<file path="config.mk">
export PLATFORM = ihp-sg13g2
export DESIGN_NAME = ula_arbitro
export DESIGN_NICKNAME = d
export VERILOG_FILES = /design/src/rtl/ula_arbitro.sv
export SDC_FILE = /design/constraint.sdc
export NUM_CORES = 1
export LEC_CHECK = 0
export BUFFER_PORTS_ARGS = -buffer_cell sg13g2_buf_4
export CORE_MARGIN = 22
export CORE_UTILIZATION = 40
export CTS_BUF_LIST = sg13g2_buf_4 sg13g2_buf_8 sg13g2_buf_16
export DETAILED_ROUTE_END_ITERATION = 12
export PLACE_DENSITY = 0.67
export SYNTH_ARGS = -nofsm -noshare
export SYNTH_HDL_FRONTEND = slang
export SYNTH_SLANG_ARGS = --single-unit
</file>
<file path="constraint.sdc">
create_clock -name clk -period 1 [get_ports clk]
set_clock_uncertainty 0.05 [all_clocks]
set_input_delay 0.2 -clock clk [delete_from_list [all_inputs] [get_ports clk]]
set_output_delay 0.2 -clock clk [all_outputs]
set_load 0.03 [all_outputs]
</file>
<file path="src/rtl/ula_arbitro.sv">
// ula_arbitro
// Shares one combinational ULA between two requesters. Each requester
// offers an operation on a valid/ready channel. It gets its result back on
// a valid/ready response channel.
//
// Ports
//   clk, rst              clock, synchronous active-high reset
//   req_valid/req_ready   per-requester operation handshake (bit i = requester i)
//   req_sel*/req_a*/req_b* operation code and operands for requester 0 / 1
//   resp_valid/resp_ready per-requester result handshake
//   resp_data, resp_err   result and division-by-zero flag for the owner
//   ula_sel/ula_a/ula_b   registered operands driven into the ULA
//   ula_saida             ULA result
//   ocupado               high whenever the sequencer is not idle
//   cont_ops              number of completed responses (wraps)
//
// Timing: an accept at edge N gives resp_valid from edge N+LAT+1. The first
// EXEC cycle lets the freshly registered operands propagate through the ULA.
// After that, the settle counter (loaded with LAT-1) counts down to zero.
module ula_arbitro #(
  parameter int LAT    = 1,
  parameter int CONT_W = 8
) (
  input  logic              clk,
  input  logic              rst,
  input  logic [1:0]        req_valid,
  output logic [1:0]        req_ready,
  input  logic [3:0]        req_sel0,
  input  logic [3:0]        req_sel1,
  input  logic [1:0]        req_a0,
  input  logic [1:0]        req_a1,
  input  logic              req_b0,
  input  logic              req_b1,
  output logic [1:0]        resp_valid,
  input  logic [1:0]        resp_ready,
  output logic [2:0]        resp_data,
  output logic              resp_err,
  output logic [3:0]        ula_sel,
  output logic [1:0]        ula_a,
  output logic              ula_b,
  input  logic [2:0]        ula_saida,
  output logic              ocupado,
  output logic [CONT_W-1:0] cont_ops
);

  typedef enum logic [1:0] {
    IDLE = 2'd0,
    EXEC = 2'd1,
    RESP = 2'd2
  } state_t;

  localparam logic [3:0]        CNT_LOAD = 4'(LAT - 1);
  localparam logic [3:0]        SEL_DIV  = 4'b0011;
  localparam logic [CONT_W-1:0] CONT_ONE = CONT_W'(1);

  state_t            state_q, state_d;
  logic              dono_q, dono_d;
  logic              ultimo_q, ultimo_d;
  logic              lanc_q, lanc_d;
  logic [3:0]        cnt_q, cnt_d;
  logic [3:0]        ula_sel_q, ula_sel_d;
  logic [1:0]        ula_a_q, ula_a_d;
  logic              ula_b_q, ula_b_d;
  logic [1:0]        resp_valid_q, resp_valid_d;
  logic [2:0]        resp_data_q, resp_data_d;
  logic              resp_err_q, resp_err_d;
  logic [CONT_W-1:0] cont_q, cont_d;
  logic              ocupado_q, ocupado_d;

  logic              gnt_any;
  logic              gnt_idx;

  // Round-robin grant. On contention the requester that was not served
  // last wins.
  always_comb begin
    gnt_any = 1'b0;
    gnt_idx = 1'b0;
    if (state_q == IDLE) begin
      case (req_valid)
        2'b01: begin
          gnt_any = 1'b1;
          gnt_idx = 1'b0;
        end
        2'b10: begin
          gnt_any = 1'b1;
          gnt_idx = 1'b1;
        end
        2'b11: begin
          gnt_any = 1'b1;
          gnt_idx = ~ultimo_q;
        end
        default: begin
          gnt_any = 1'b0;
          gnt_idx = 1'b0;
        end
      endcase
    end
  end

  for (genvar gi = 0; gi < 2; gi++) begin : g_ready
    assign req_ready[gi] = gnt_any && (gnt_idx == 1'(gi));
  end

  always_comb begin
    state_d      = state_q;
    dono_d       = dono_q;
    ultimo_d     = ultimo_q;
    lanc_d       = lanc_q;
    cnt_d        = cnt_q;
    ula_sel_d    = ula_sel_q;
    ula_a_d      = ula_a_q;
    ula_b_d      = ula_b_q;
    resp_valid_d = resp_valid_q;
    resp_data_d  = resp_data_q;
    resp_err_d   = resp_err_q;
    cont_d       = cont_q;

    case (state_q)
      IDLE: begin
        if (gnt_any) begin
          dono_d    = gnt_idx;
          ula_sel_d = gnt_idx ? req_sel1 : req_sel0;
          ula_a_d   = gnt_idx ? req_a1 : req_a0;
          ula_b_d   = gnt_idx ? req_b1 : req_b0;
          cnt_d     = CNT_LOAD;
          lanc_d    = 1'b1;
          state_d   = EXEC;
        end
      end
      EXEC: begin
        if (lanc_q) begin
          lanc_d = 1'b0;
        end else if (cnt_q != 4'd0) begin
          cnt_d = cnt_q - 4'd1;
        end else begin
          // Division by zero is trapped here. The ULA's own output is
          // not trusted for that case.
          if ((ula_sel_q == SEL_DIV) && !ula_b_q) begin
            resp_data_d = 3'b111;
            resp_err_d  = 1'b1;
          end else begin
            resp_data_d = ula_saida;
            resp_err_d  = 1'b0;
          end
          resp_valid_d = dono_q ? 2'b10 : 2'b01;
          state_d      = RESP;
        end
      end
      RESP: begin
        // Only the owner's ready bit completes the response.
        if (resp_ready[dono_q]) begin
          resp_valid_d = 2'b00;
          ultimo_d     = dono_q;
          cont_d       = cont_q + CONT_ONE;
          state_d      = IDLE;
        end
      end
      default: begin
        state_d = IDLE;
      end
    endcase

    ocupado_d = (state_d != IDLE);
  end

  always_ff @(posedge clk) begin
    if (rst) begin
      state_q      <= IDLE;
      dono_q       <= 1'b0;
      ultimo_q     <= 1'b1;
      lanc_q       <= 1'b0;
      cnt_q        <= 4'd0;
      ula_sel_q    <= 4'd0;
      ula_a_q      <= 2'd0;
      ula_b_q      <= 1'b0;
      resp_valid_q <= 2'b00;
      resp_data_q  <= 3'd0;
      resp_err_q   <= 1'b0;
      cont_q       <= '0;
      ocupado_q    <= 1'b0;
    end else begin
      state_q      <= state_d;
      dono_q       <= dono_d;
      ultimo_q     <= ultimo_d;
      lanc_q       <= lanc_d;
      cnt_q        <= cnt_d;
      ula_sel_q    <= ula_sel_d;
      ula_a_q      <= ula_a_d;
      ula_b_q      <= ula_b_d;
      resp_valid_q <= resp_valid_d;
      resp_data_q  <= resp_data_d;
      resp_err_q   <= resp_err_d;
      cont_q       <= cont_d;
      ocupado_q    <= ocupado_d;
    end
  end

  assign resp_valid = resp_valid_q;
  assign resp_data  = resp_data_q;
  assign resp_err   = resp_err_q;
  assign ula_sel    = ula_sel_q;
  assign ula_a      = ula_a_q;
  assign ula_b      = ula_b_q;
  assign ocupado    = ocupado_q;
  assign cont_ops   = cont_q;

endmodule

</file>
# Yosys cells after proc, flatten, opt, wreduce, memory -nomap -nowiden
# Index checks and enable logic that the tools add are counted.
[op_classes] bitwise_logic=4 order_cmp=1 shift=0 n_div=0 n_mux=27 add_sub_neg=2 multipliers=0 n_reduce_logical=16 n_eq_ne=11
[ops] cell="$mux W2" n=9
[ops] cell="$mux W4" n=4
[ops] cell="$ne A2 B2 Y1 const B" n=5
[ops] cell="$add A8 B1 Y8 const B" n=1
[ops] cell="$mux W1" n=8
[ops] cell="$pmux W4 S2" n=1
[ops] cell="$reduce_and A4 Y1" n=2
[ops] cell="$eq A2 B2 Y1 const B" n=3
[ops] cell="$pmux W2 S3" n=1
[ops] cell="$reduce_and A2 Y1" n=3
[ops] cell="$reduce_bool A2 Y1" n=3
[ops] cell="$eq A2 B1 Y1 const B" n=2
[ops] cell="$eq A4 B2 Y1 const B" n=1
[ops] cell="$not A1 Y1" n=4
[ops] cell="$pmux W1 S2" n=2
[ops] cell="$pmux W2 S2" n=1
[ops] cell="$reduce_bool A4 Y1" n=1
[ops] cell="$sub A4 B1 Y4 const B" n=1
[ops] cell="$logic_and A1 B1 Y1" n=3
[ops] cell="$mux W3" n=1
[ops] cell="$reduce_and A3 Y1" n=1
[ops] cell="$reduce_or A3 Y1" n=1
[ops] cell="$logic_not A2 Y1" n=1
[ops] cell="$lt A1 B2 Y1 const B" n=1
[ops] cell="$logic_not A1 Y1" n=1
[word_totals] word_cells=74 in_bits=23 mem_count=0 regBits=31 output_inout_bits=24 latch_bits=0 ram_bits=0 romBits=0

# Logic depth before layout (Yosys ltp)
# Gate-level depths: netlist (run 1).
[logic_depth] word_depth=7 depth_mapped=6 depth_no_buf=5

# Worst setup path after synthesis (run 1)
# No wires, ideal clock.
[synth_timing] path_kind="register to register" from="reg cont_q[2] (netlist: cont_ops[2])" to="reg cont_q[7] (netlist: cont_ops[7])" required_time_ns=0.832 setup_slack_ns=-0.060 stages_incl_launch_ff=5 t_arrival_ns=0.892 path_buffers=0 setup_time_ns=0.118 cell_sequence="dfrbpq_1 -> and4_1 -> and4_1 -> nand3_1 -> mux2_1"
[synth_between] elab_chain_len=1
[synth_rtl] item="from (decl)" line="67" text="logic [CONT_W-1:0] cont_q, cont_d;"
[synth_rtl] item="from (signal assigned)" line="193" text="cont_q <= cont_d;"
[synth_rtl] item="$add A8 B1 Y8" line="154" text="cont_d = cont_q + CONT_ONE;"
# Every way passes these cells.
# A chain may end at the register's enable or synchronous reset.

# Worst setup path after layout (run 1)
[layout_timing] from="reg state_q[0]" to="out req_ready[1]"
[layout_between] elab_chain_len=3 elab_cells_between_ends=4 cone_classes="2 x mux; 2 x reduce/logical"
[layout_rtl] item="from (decl)" line="56" text="state_t state_q, state_d;"
[layout_rtl] item="from (signal assigned)" line="182" text="state_q <= state_d;"
[layout_rtl] item="$logic_not A2 Y1 (*)" line="78" text="if (state_q == IDLE) begin"
[layout_rtl] item="$mux W1" line="78"
[layout_rtl] item="$logic_and A1 B1 Y1 (*)" line="101" text="assign req_ready[gi] = gnt_any && (gnt_idx == 1'(gi));"
[layout_rtl] item="to (decl)" line="27" text="output logic [1:0] req_ready,"
# Every way passes the cells marked *; elsewhere a longest branch is shown, timed or not.

==> run_results.csv, run 1 <==
group,metric,value,unit
status,outcome,"complete, but fails checks",
status,violations,"setup timing",
timing,layout_worst_path_cycle_share,109.9,%
timing,slew-limit-headroom,93.13,%
worst_setup_path,r2r_slack,-40,ps
grt,grt_start_max_net_pins,9,
timing,drv_fanout,0,
routing,wl_per_cell,21.42,µm
grt,grt_overflow,0,
timing,fin_hold_ws,113.6,ps
routing,drtIter0Drc,86,
finish,fin_util,66.58,%
routing,drt-vias-per-instance,4.987,
clock_tree,ctsHtreeMaxLevel,3,
clock_tree,hold_buffers,0,
timing,period_minus_slack,1099,ps
timing,report.final.slew_viol_count,0,
synth,synth_comb_area_leader,"simple AND/OR/NAND/NOR gates",
power,power,0.003085,W
routing,ant_nets,0,
finish,finalNetCount,315,
timing,finalSetupViolations,12,
finish,seqCellArea,1531,µm²
timing,fmax,910.1,MHz
worst_setup_path,crit_path_end_kind,"primary output",
finish,syn_to_final_growth,58.02,%
timing,finalWorstSetupSlack,-98.75,ps
finish,n_fill_cell,345,
synth,synth_compound_area_share,4.008,%
floorplan,rows,21,
clock_tree,clock-root-buffer,"buf_4",
clock_tree,cts_tree,"built",
grt,antenna_found_initial,0,
worst_setup_path,critical_path_required,750,ps
routing,drcViolationCount,0,
finish,diodes,0,
worst_setup_path,critPathMaxFanout,3,
flow_run,drv_cap,0,
worst_setup_path,slowest_delay,190,ps
worst_setup_path,path_cells,"nor2_2, nand3_1, inv_2, buf_8, buf_8",
synth,synth_area_per_cell,17.05,µm²
worst_setup_path,cp-startpoint,"state_q[0]",
grt,grt_usage,5.799,%
synth,synth_cells,162,
clock_tree,cts_sinks,31,
synth,synth_xor_area_share,3.679,%
floorplan,dieHeight,127.1,µm
placement,dpl_cell_area,3910,µm²
floorplan,dieArea,16150,µm²
synth,syn_area,2762,µm²
routing,metal3WireLength,2.564,mm
routing,dr.pass1.iters,4,
worst_setup_path,r2r_start,"cnt_q[1]",
synth,ys_ff_latch,31,
clock_tree,path_clk_slew,40,ps
finish,layoutNonFillerInstCount,297,
placement,dp.cells,267,
synth,synth_area_leaders,"dfrbpq_1 55%, nor2_1 7.6%, nor3_1 5.6%",
synth,yosys_warnings,1,
min_path,holdCritStartpoint,"req_a1[0]",
finish,postLayoutCellArea,4364,µm²
timing,hold_viol,0,
synth,synthDistinctLibCells,28,
routing,wl_metal2,3.784,mm
worst_setup_path,cp-start-kind,"flip-flop",
floorplan,n_tap_cell,0,
finish,multi_input_area,1246,µm²
timing,rsz0062_at_grt,"true",
power,irDropWorstVdd,5013,µV
placement,dp_hpwl,4.805,mm
grt,grt_pass1_vias,1589,
worst_setup_path,crit_type,"flip-flop to primary output",
clock_tree,cts_buffer_depth,2,
floorplan,initial_core_util,42.14,%
synth,ys_seq_area_share,54.99,%
clock_tree,insertion_delay,230,ps
worst_setup_path,cp.arrival,850,ps
routing,wl_metal4,15,µm
floorplan,io_pins,47,
placement,place_congestion,0.4901,
synth,synth_mux_area_share,2.628,%
worst_setup_path,cp_common_cell,"buf_8",
clock_tree,cts_made_buffers,9,
floorplan,core_area,6554,µm²
min_path,hold_path_class,"input port to flip-flop",
synth,synth-simple-area-share,30.95,%
grt,grt_first_pass_wirelength,9.972,mm
routing,routed_wl,6.363,mm
routing,vias,1481,
synth,synth_top_cell_by_area,"dfrbpq_1",
synth,synth_top_cell_area_share,54.99,%
timing,tightest_slew,172.3,ps
placement,io_buffers,46,
floorplan,die_w,127.1,µm
worst_setup_path,crit_slowest_cell,"dfrbpq_2",
finish,drive_gt1_share,32.32,%
power,p_leak,163.4,nW
power,p_per_area,706.9,nW/µm²
-- logic make-up after synthesis --
family | count (synthesis)
DFF | 31
buffers and inverters | 13
other | 1
AOI/OAI and AO/OA | 11
muxes | 4
xor gates and xnor gates | 7
and+or+nand+nor | 95
-- power breakdown --
| part | total [W] | switching, W | internal (W) |
|---|---|---|---|
| Sequential | 0.00182 | 0.0000359 | 0.00178 |
| Combinational | 0.000588 | 0.000295 | 0.000293 |
| Clock | 0.000676 | 0.000326 | 0.000350 |
| Total | 0.00308 | 0.000657 | 0.00243 |
-- placed cells by master, fill, tap and decap left out, types with 2 or more instances in the layout --
cell      Yosys  final
buf_1         6     35
buf_8         0      7
or2_1         2      2
nand4_1       3      3
nand2_1       8      7
nand2b_1      5      4
nor4_1       11      6
buf_4         1     54
inv_1         4     11
dfrbpq_1     31     24
nor2_1       29     27
nor2b_1       3      2
tiehi         1     31
nor3_1       17     14
nor2b_2       1      2
nor3_2        1      4
a21oi_2       0      2
a221oi_1      2      2
a21oi_1       9      7
xor2_1        5      5
nor2_2        0      2
and4_1        2      2
mux2_1        4      4
dfrbpq_2      0      7
and2_1        3      3
nor4_2        0      5
buf_2         1     10
nand3_1       7      7
xnor2_1       2      2
-- critical path, delay by kind of cell (launching register included) --
kind / cells / cell delay (ps)
buffers and inverters: 3 / 210
flip-flops: 1 / 190
AND/OR/NAND/NOR: 2 / 220
-- sequential cells by signal, summed over array words and instances (netlist names) --
signal,count
ultimo_q,1
ocupado,1
resp_err,1
lanc_q,1
cnt_q,4
ula_a,2
state_q,2
cont_ops,8
resp_data,3
dono_q,1
ula_sel,4
resp_valid,2
ula_b,1
-- cell type report --
type                            count  share of cell area (%)
Tie cell                           31                   5.156
Clock buffer                        9                   2.994
Inverter                            5                  0.6653
Clock inverter                      7                  0.8732
Timing Repair Buffer               97                   26.65
Sequential cell                    31                   35.09
Multi-Input combinational cell    117                   28.57
-- stage by stage --
stage	worst slack, ps	TNS, ps
5_1_grt	-158.1	-1327
6_report	-98.75	-290.8
3_5_place_dp	-30.41	-150.4
3_3_place_gp	-7.422	-9.306
4_1_cts	-73.42	-614.9
2_1_floorplan	5.057	0
-- synthesized netlist by cell type --
library cell / n
buf_2: 1
buf_1: 6
nor2b_2: 1
dfrbpq_1: 31
a21oi_1: 9
nor3_1: 17
nor2_1: 29
nor4_1: 11
nand3b_1: 1
nor3_2: 1
nand2_1: 8
a221oi_1: 2
xnor2_1: 2
tiehi: 1
and2_1: 3
or2_1: 2
and4_1: 2
buf_4: 1
mux2_1: 4
or4_1: 1
inv_1: 4
xor2_1: 5
inv_2: 1
nand4_1: 3
nor2b_1: 3
or3_1: 1
nand2b_1: 5
nand3_1: 7
-- path summary, 6_finish.rpt --
kind,endpoint,depth (start not counted)
max reg2reg,resp_valid[1],6
max,req_ready[1],5
min,ula_a[0],3
min reg2reg,resp_valid[0],2
-- repair_timing --
action | CTS | global route
setup endpoints to repair | 14 | 25
hold endpoints to repair | 0 | 0
gates resized for setup | 12 | 16
pin swaps | 11 | 11
setup buffers | 14 | 8
-- layer usage --
metal | track usage, % | up-vias | share of wire, %
Metal5 | 0 | - | 0
Metal3 | 8.487 | 4 | 40
Metal2 | 15.62 | 656 | 59
Metal1 | - | 821 | -
Metal4 | 0 | 0 | 0.24
No activity file was read; power rests on OpenSTA's default activity.
==> inputs of run 2 (changes only) <==
--- a/config.mk
+++ b/config.mk
@@ -7,10 +7,10 @@
 export LEC_CHECK = 0
 export BUFFER_PORTS_ARGS = -buffer_cell sg13g2_buf_4
 export CORE_MARGIN = 22
-export CORE_UTILIZATION = 40
+export CORE_UTILIZATION = 47
 export CTS_BUF_LIST = sg13g2_buf_4 sg13g2_buf_8 sg13g2_buf_16
 export DETAILED_ROUTE_END_ITERATION = 12
-export PLACE_DENSITY = 0.67
+export PLACE_DENSITY = 0.77
 export SYNTH_ARGS = -nofsm -noshare
 export SYNTH_HDL_FRONTEND = slang
 export SYNTH_SLANG_ARGS = --single-unit
==> constraint.sdc (replaced) <==
create_clock -name clk -period 1 [get_ports clk]
set_clock_uncertainty 0.05 [all_clocks]
set_input_delay 0.2 -clock clk [delete_from_list [all_inputs] [get_ports clk]]
set_output_delay 0.2 -clock clk [all_outputs]
set_load 0.02 [all_outputs]
==> run 2 against run 1 <==
  * The run still ends with setup timing unresolved
  * Sequential cell count unchanged
  * First-iteration DRC count increased by 28%
  * Register-to-register slack about the same
  * Count of clock-buffer cells in the layout unchanged
  * Clock power decreased by 2%
  * Combinational power about the same
  * Die area decreased by 9.9%
  * Global-route usage increased by 0.41 points
  * Via count increased by 2.2%
  * Largest power group unchanged
  * Highest routed layer unchanged
==> run_results.csv, run 2 (synthesis gave the netlist of run 1 again) <==
group,metric,value,unit
routing,drtIter0Drc,110,
timing,hold_viol,0,
grt,gr-usage-metal4,0.3016,%
timing,drv_fanout,0,
routing,drcViolationCount,0,
routing,routed_wl,6.606,mm
floorplan,rows,20,
routing,drt-vias-per-instance,5.199,
worst_setup_path,r2r_start,"state_q[1]",
routing,ant_nets,0,
timing,period_minus_slack,1088,ps
power,power,0.003073,W
grt,grt_pass1_vias,1532,
power,irDropWorstVdd,3652,µV
grt,grt_overflow,0,
clock_tree,ctsHtreeMaxLevel,3,
finish,finalNetCount,310,
timing,layout_worst_path_cycle_share,108.8,%
floorplan,dieHeight,120.7,µm
finish,final_cell_mix,"54 x buf_4, 31 x tiehi, 30 x buf_1",
timing,slew-limit-headroom,92.26,%
placement,place_congestion,0.5008,
min_path,hold_path_class,"input port to flip-flop",
grt,grt.busiest_layer,"Metal2",
timing,tightest_slew,194.2,ps
clock_tree,insertion_delay,220,ps
worst_setup_path,critical_path_required,750,ps
grt,metal3_usage,8.156,%
clock_tree,clock-root-buffer,"buf_4",
power,power_frac_seq,59.4,%
power,comb_power_share,19.1,%
power,p_leak,117.6,nW
min_path,holdCritStartpoint,"req_a1[1]",
placement,dp_hpwl,4.897,mm
timing,fmax,918.7,MHz
clock_tree,cts_tree,"built",
finish,postLayoutCellArea,4405,µm²
placement,io_buffers,46,
grt,antenna_found_initial,0,
power,p_int,0.002433,W
finish,largest_register_ffs,8,
floorplan,io_pins,47,
finish,layout_commonest_cell,"buf_4",
finish,drive_gt1_share,38.14,%
timing,final.setup.tns,-314.0,ps
routing,vias,1513,
clock_tree,cts_sinks,31,
clock_tree,path_clk_slew,40,ps
routing,wl_per_cell,22.70,µm
clock_tree,cts_made_buffers,9,
power,switchingPower,0.0006400,W
timing,report.final.slew_viol_count,0,
power,clkPwrFrac,21.5,%
floorplan,n_tap_cell,0,
clock_tree,cts_buffer_depth,2,
timing,finalSetupViolations,12,
placement,dpl_cell_area,3874,µm²
routing,dr.pass1.iters,4,
floorplan,core_area,5770,µm²
grt,grt_usage,6.206,%
worst_setup_path,cp-startpoint,"state_q[1]",
worst_setup_path,cp-start-kind,"flip-flop",
status,outcome,"complete, but fails checks",
power,p_sw_share,20.83,%
floorplan,initial_core_util,47.86,%
finish,syn_to_final_growth,59.53,%
worst_setup_path,cp.arrival,840,ps
flow_run,drv_cap,0,
worst_setup_path,crit_path_end_kind,"primary output",
power,p_per_area,697.7,nW/µm²
status,violations,"setup timing",
grt,grtUsagemetal2,17.69,%
timing,rsz0062_at_grt,"true",
grt,grt_first_pass_wirelength,9.698,mm
worst_setup_path,crit_type,"flip-flop to primary output",
grt,grt_start_max_net_pins,9,
finish,diodes,0,
worst_setup_path,critPathMaxFanout,4,
floorplan,dieArea,14560,µm²
timing,finalWorstSetupSlack,-88.45,ps
floorplan,die_w,120.7,µm
run 2: power groups by stage:
stage	Combinational (W)	Sequential, W	Clock (W)
after floorplan	0.000185	0.00187	0
after global placement	0.000455	0.00184	0
after detailed placement	0.000459	0.00184	0
after CTS	0.000500	0.00182	0.000671
after global routing	0.000630	0.00183	0.000739
final	0.000587	0.00183	0.000660
run 2: path summary, 6_finish.rpt:
| kind | cells past startpoint | to | slack [ps] |
|---|---|---|---|
| hold / removal | 3 | ula_a[1] | 120 |
| hold reg to reg | 2 | resp_data[0] | 250 |
| setup reg to reg | 5 | cont_ops[7] | -40 |
| setup / recovery | 5 | req_ready[0] | -90 |
run 2: worst max-delay path: stages, from the launching register on:
cell and delay [ps]:
dfrbpq_2 200, nor2_2 80, buf_2 90, nand2b_1 80, a21oi_2 80, buf_8 90
run 2: repair_timing:
action / CTS / global route
resized for setup: 13 / 32
pin swaps: 4 / 24
setup endpoints to repair: 5 / 29
setup buffers: 4 / 10
hold buffers: 0 / 0
run 2: final cells by class:
cell class	instances	area, µm²
Clock buffer	9	130.6
Clock inverter	6	32.66
Fill cell	256	1364
Inverter	5	29.03
Multi-Input combinational cell	117	1344
Sequential cell	31	1531
Tie cell	31	225.0
Timing Repair Buffer	92	1112
run 2: metrics by stage:
stage	hold slack (ps)	worst slack (ps)	utilization, %	cells
after floorplan	229.4	8.266	-	192
after global placement	252.4	15.65	67.14	265
after detailed placement	250.3	-30.13	67.14	265
after CTS	115.4	-67.80	71.76	283
after global routing	110.0	-150.5	76.35	291
final	122.2	-88.45	76.35	291
run 2: metal layers:
layer | vias to the layer above | wire [µm] | share of wire [%]
Metal1 | 813 | - | -
Metal2 | 649 | 3992 | 60
Metal3 | 51 | 2370 | 36
Metal4 | 0 | 244 | 3.7
Metal5 | - | 0 | 0
==> inputs of run 3 (changes only) <==
--- a/config.mk
+++ b/config.mk
@@ -6,7 +6,6 @@
 export NUM_CORES = 1
 export LEC_CHECK = 0
 export BUFFER_PORTS_ARGS = -buffer_cell sg13g2_buf_4
-export CORE_MARGIN = 22
 export CORE_UTILIZATION = 47
 export CTS_BUF_LIST = sg13g2_buf_4 sg13g2_buf_8 sg13g2_buf_16
 export DETAILED_ROUTE_END_ITERATION = 12
==> run 3 against run 2 <==
  * The run still ends with setup timing unresolved
  * Maximum frequency up 1.2%
  * Setup slack better by 13 ps
  * First-iteration DRC count down 4.5%
  * Critical path type unchanged
  * Critical endpoint unchanged
  * Largest power group unchanged
  * Highest routed layer unchanged
==> run_results.csv, run 3 (synthesis gave the netlist of run 1 again) <==
group,metric,value,unit
status,outcome,"complete, but fails checks",
status,violations,"setup timing",
grt,antenna_found_initial,0,
placement,dp_hpwl,4.840,mm
timing,drv_fanout,0,
timing,slew-limit-headroom,91.54,%
timing,report.final.slew_viol_count,0,
floorplan,n_tap_cell,0,
routing,drtIter0Drc,105,
flow_run,drv_cap,0,
timing,fin_hold_ws,123.0,ps
min_path,hold_depth,3,
floorplan,die_w,111.7,µm
routing,drcViolationCount,0,
timing,layout_worst_path_cycle_share,107.5,%
timing,period_minus_slack,1075,ps
power,p_sw_share,20.96,%
clock_tree,cts_tree,"built",
grt,grt_first_pass_wirelength,10.00,mm
power,p_int,0.002444,W
grt,grt_usage,7.461,%
grt,grt_start_max_net_pins,9,
placement,io_buffers,46,
grt,grt_pass1_vias,1574,
power,clkPwrFrac,21.8,%
worst_setup_path,critical_path_required,750,ps
finish,finalNetCount,303,
power,switchingPower,0.0006481,W
worst_setup_path,critPathMaxFanout,4,
power,power_frac_seq,59.1,%
worst_setup_path,worst_r2r_path_depth,5,
clock_tree,cts_buffer_depth,2,
routing,dr.pass1.iters,4,
placement,place_congestion,0.5654,
finish,final_cell_mix,"55 x buf_4, 31 x tiehi, 27 x nor2_1",
timing,finalWorstSetupSlack,-75.05,ps
clock_tree,path_clk_slew,40,ps
floorplan,dieHeight,111.7,µm
routing,ant_nets,0,
worst_setup_path,r2r_start,"state_q[0]",
floorplan,rows,19,
routing,wl_per_cell,22.61,µm
timing,tightest_slew,212.2,ps
clock_tree,clock-root-buffer,"buf_4",
timing,fmax,930.2,MHz
placement,dp_worst_setup_slack,-38.03,ps
worst_setup_path,r2r_slack,-30,ps
routing,vias,1501,
power,comb_power_share,19.1,%
floorplan,initial_core_util,50.38,%
routing,routed_wl,6.445,mm
finish,diodes,0,
power,p_leak,104.1,nW
floorplan,dieArea,12470,µm²
finish,drive_gt1_share,38.25,%
worst_setup_path,crit_path_end_kind,"primary output",
routing,drt-vias-per-instance,5.267,
min_path,hold_path_class,"input port to flip-flop",
timing,hold_viol,0,
power,p_per_area,705.5,nW/µm²
min_path,holdCritStartpoint,"req_sel1[0]",
timing,rsz0062_at_grt,"true",
worst_setup_path,worst_r2r_endpoint,"cont_ops[7]",
clock_tree,cts_made_buffers,9,
floorplan,core_area,5481,µm²
finish,syn_to_final_growth,58.74,%
clock_tree,insertion_delay,230,ps
clock_tree,cts_sinks,31,
worst_setup_path,cp-start-kind,"flip-flop",
power,irDropWorstVdd,6346,µV
min_path,whs_endpoint,"ula_sel[0]",
timing,finalSetupViolations,8,
finish,largest_register_ffs,8,
floorplan,io_pins,47,
worst_setup_path,cp.arrival,830,ps
grt,grt_overflow,0,
worst_setup_path,crit_type,"flip-flop to primary output",
finish,layout_commonest_cell,"buf_4",
clock_tree,ctsHtreeMaxLevel,3,
## run 3: layout make-up
class / instances / area [µm²]
fillers: 224 / 1098
clock buffers: 9 / 130.6
inverters: 5 / 30.84
multi-input cells: 117 / 1330
flip-flops and latches: 31 / 1535
tie cells: 31 / 225.0
clock inverters: 7 / 38.10
repair buffers: 85 / 1094
## run 3: worst max-delay path by stage
| stage | start | end | cells past startpoint |
|---|---|---|---|
| floorplan | state_q[1] | cont_ops[7] | 4 |
| global placement | cnt_q[0] | resp_data[1] | 5 |
| detailed placement | resp_ready[0] | cont_ops[3] | 6 |
| CTS | state_q[0] | req_ready[0] | 5 |
| global route | state_q[0] | req_ready[0] | 5 |
| finish | state_q[0] | req_ready[0] | 5 |
## run 3: worst max-delay path, stage by stage (launching register included)
cell and delay (ps):
dfrbpq_2 200, nor2_2 70, buf_1 80, nand2b_1 80, a21oi_2 80, buf_8 90
## run 3: routing by layer
metal   GRT usage (%)  vias up  wire length, µm
Metal5              0        -                0
Metal4         0.2312        0              253
Metal3          11.23       47             2608
Metal2          19.42      658             3583
Metal1              -      796                -
## run 3: power groups by stage
stage | combinational [W] | clock, W | sequential [W]
final | 0.000591 | 0.000673 | 0.00183
after global routing | 0.000637 | 0.000760 | 0.00184
after CTS | 0.000508 | 0.000690 | 0.00183
after detailed placement | 0.000474 | 0 | 0.00184
after global placement | 0.000464 | 0 | 0.00184
after floorplan | 0.000185 | 0 | 0.00187
## run 3: through the flow
| stage | total power (W) | cells | utilization (%) | cell area [µm²] | TNS (ps) |
|---|---|---|---|---|---|
| 6_report | 0.003093 | 285 | 79.97 | 4384 | -162.0 |
| 5_1_grt | 0.003232 | 285 | 79.97 | 4384 | -834.2 |
| 4_1_cts | 0.003023 | 281 | 75.47 | 4137 | -111.4 |
| 3_5_place_dp | 0.002316 | 258 | 70.24 | 3850 | -89.32 |
| 3_3_place_gp | 0.002303 | 258 | 70.24 | 3850 | 0 |
| 2_1_floorplan | 0.002057 | 192 | - | 2987 | 0 |
## run 3: repair_timing
item / 4_1_cts / 5_1_grt
pin swaps: 6 / 9
hold buffers: 0 / 0
setup buffers: 11 / 8
setup endpoints to repair: 9 / 28
resized for setup: 11 / 34
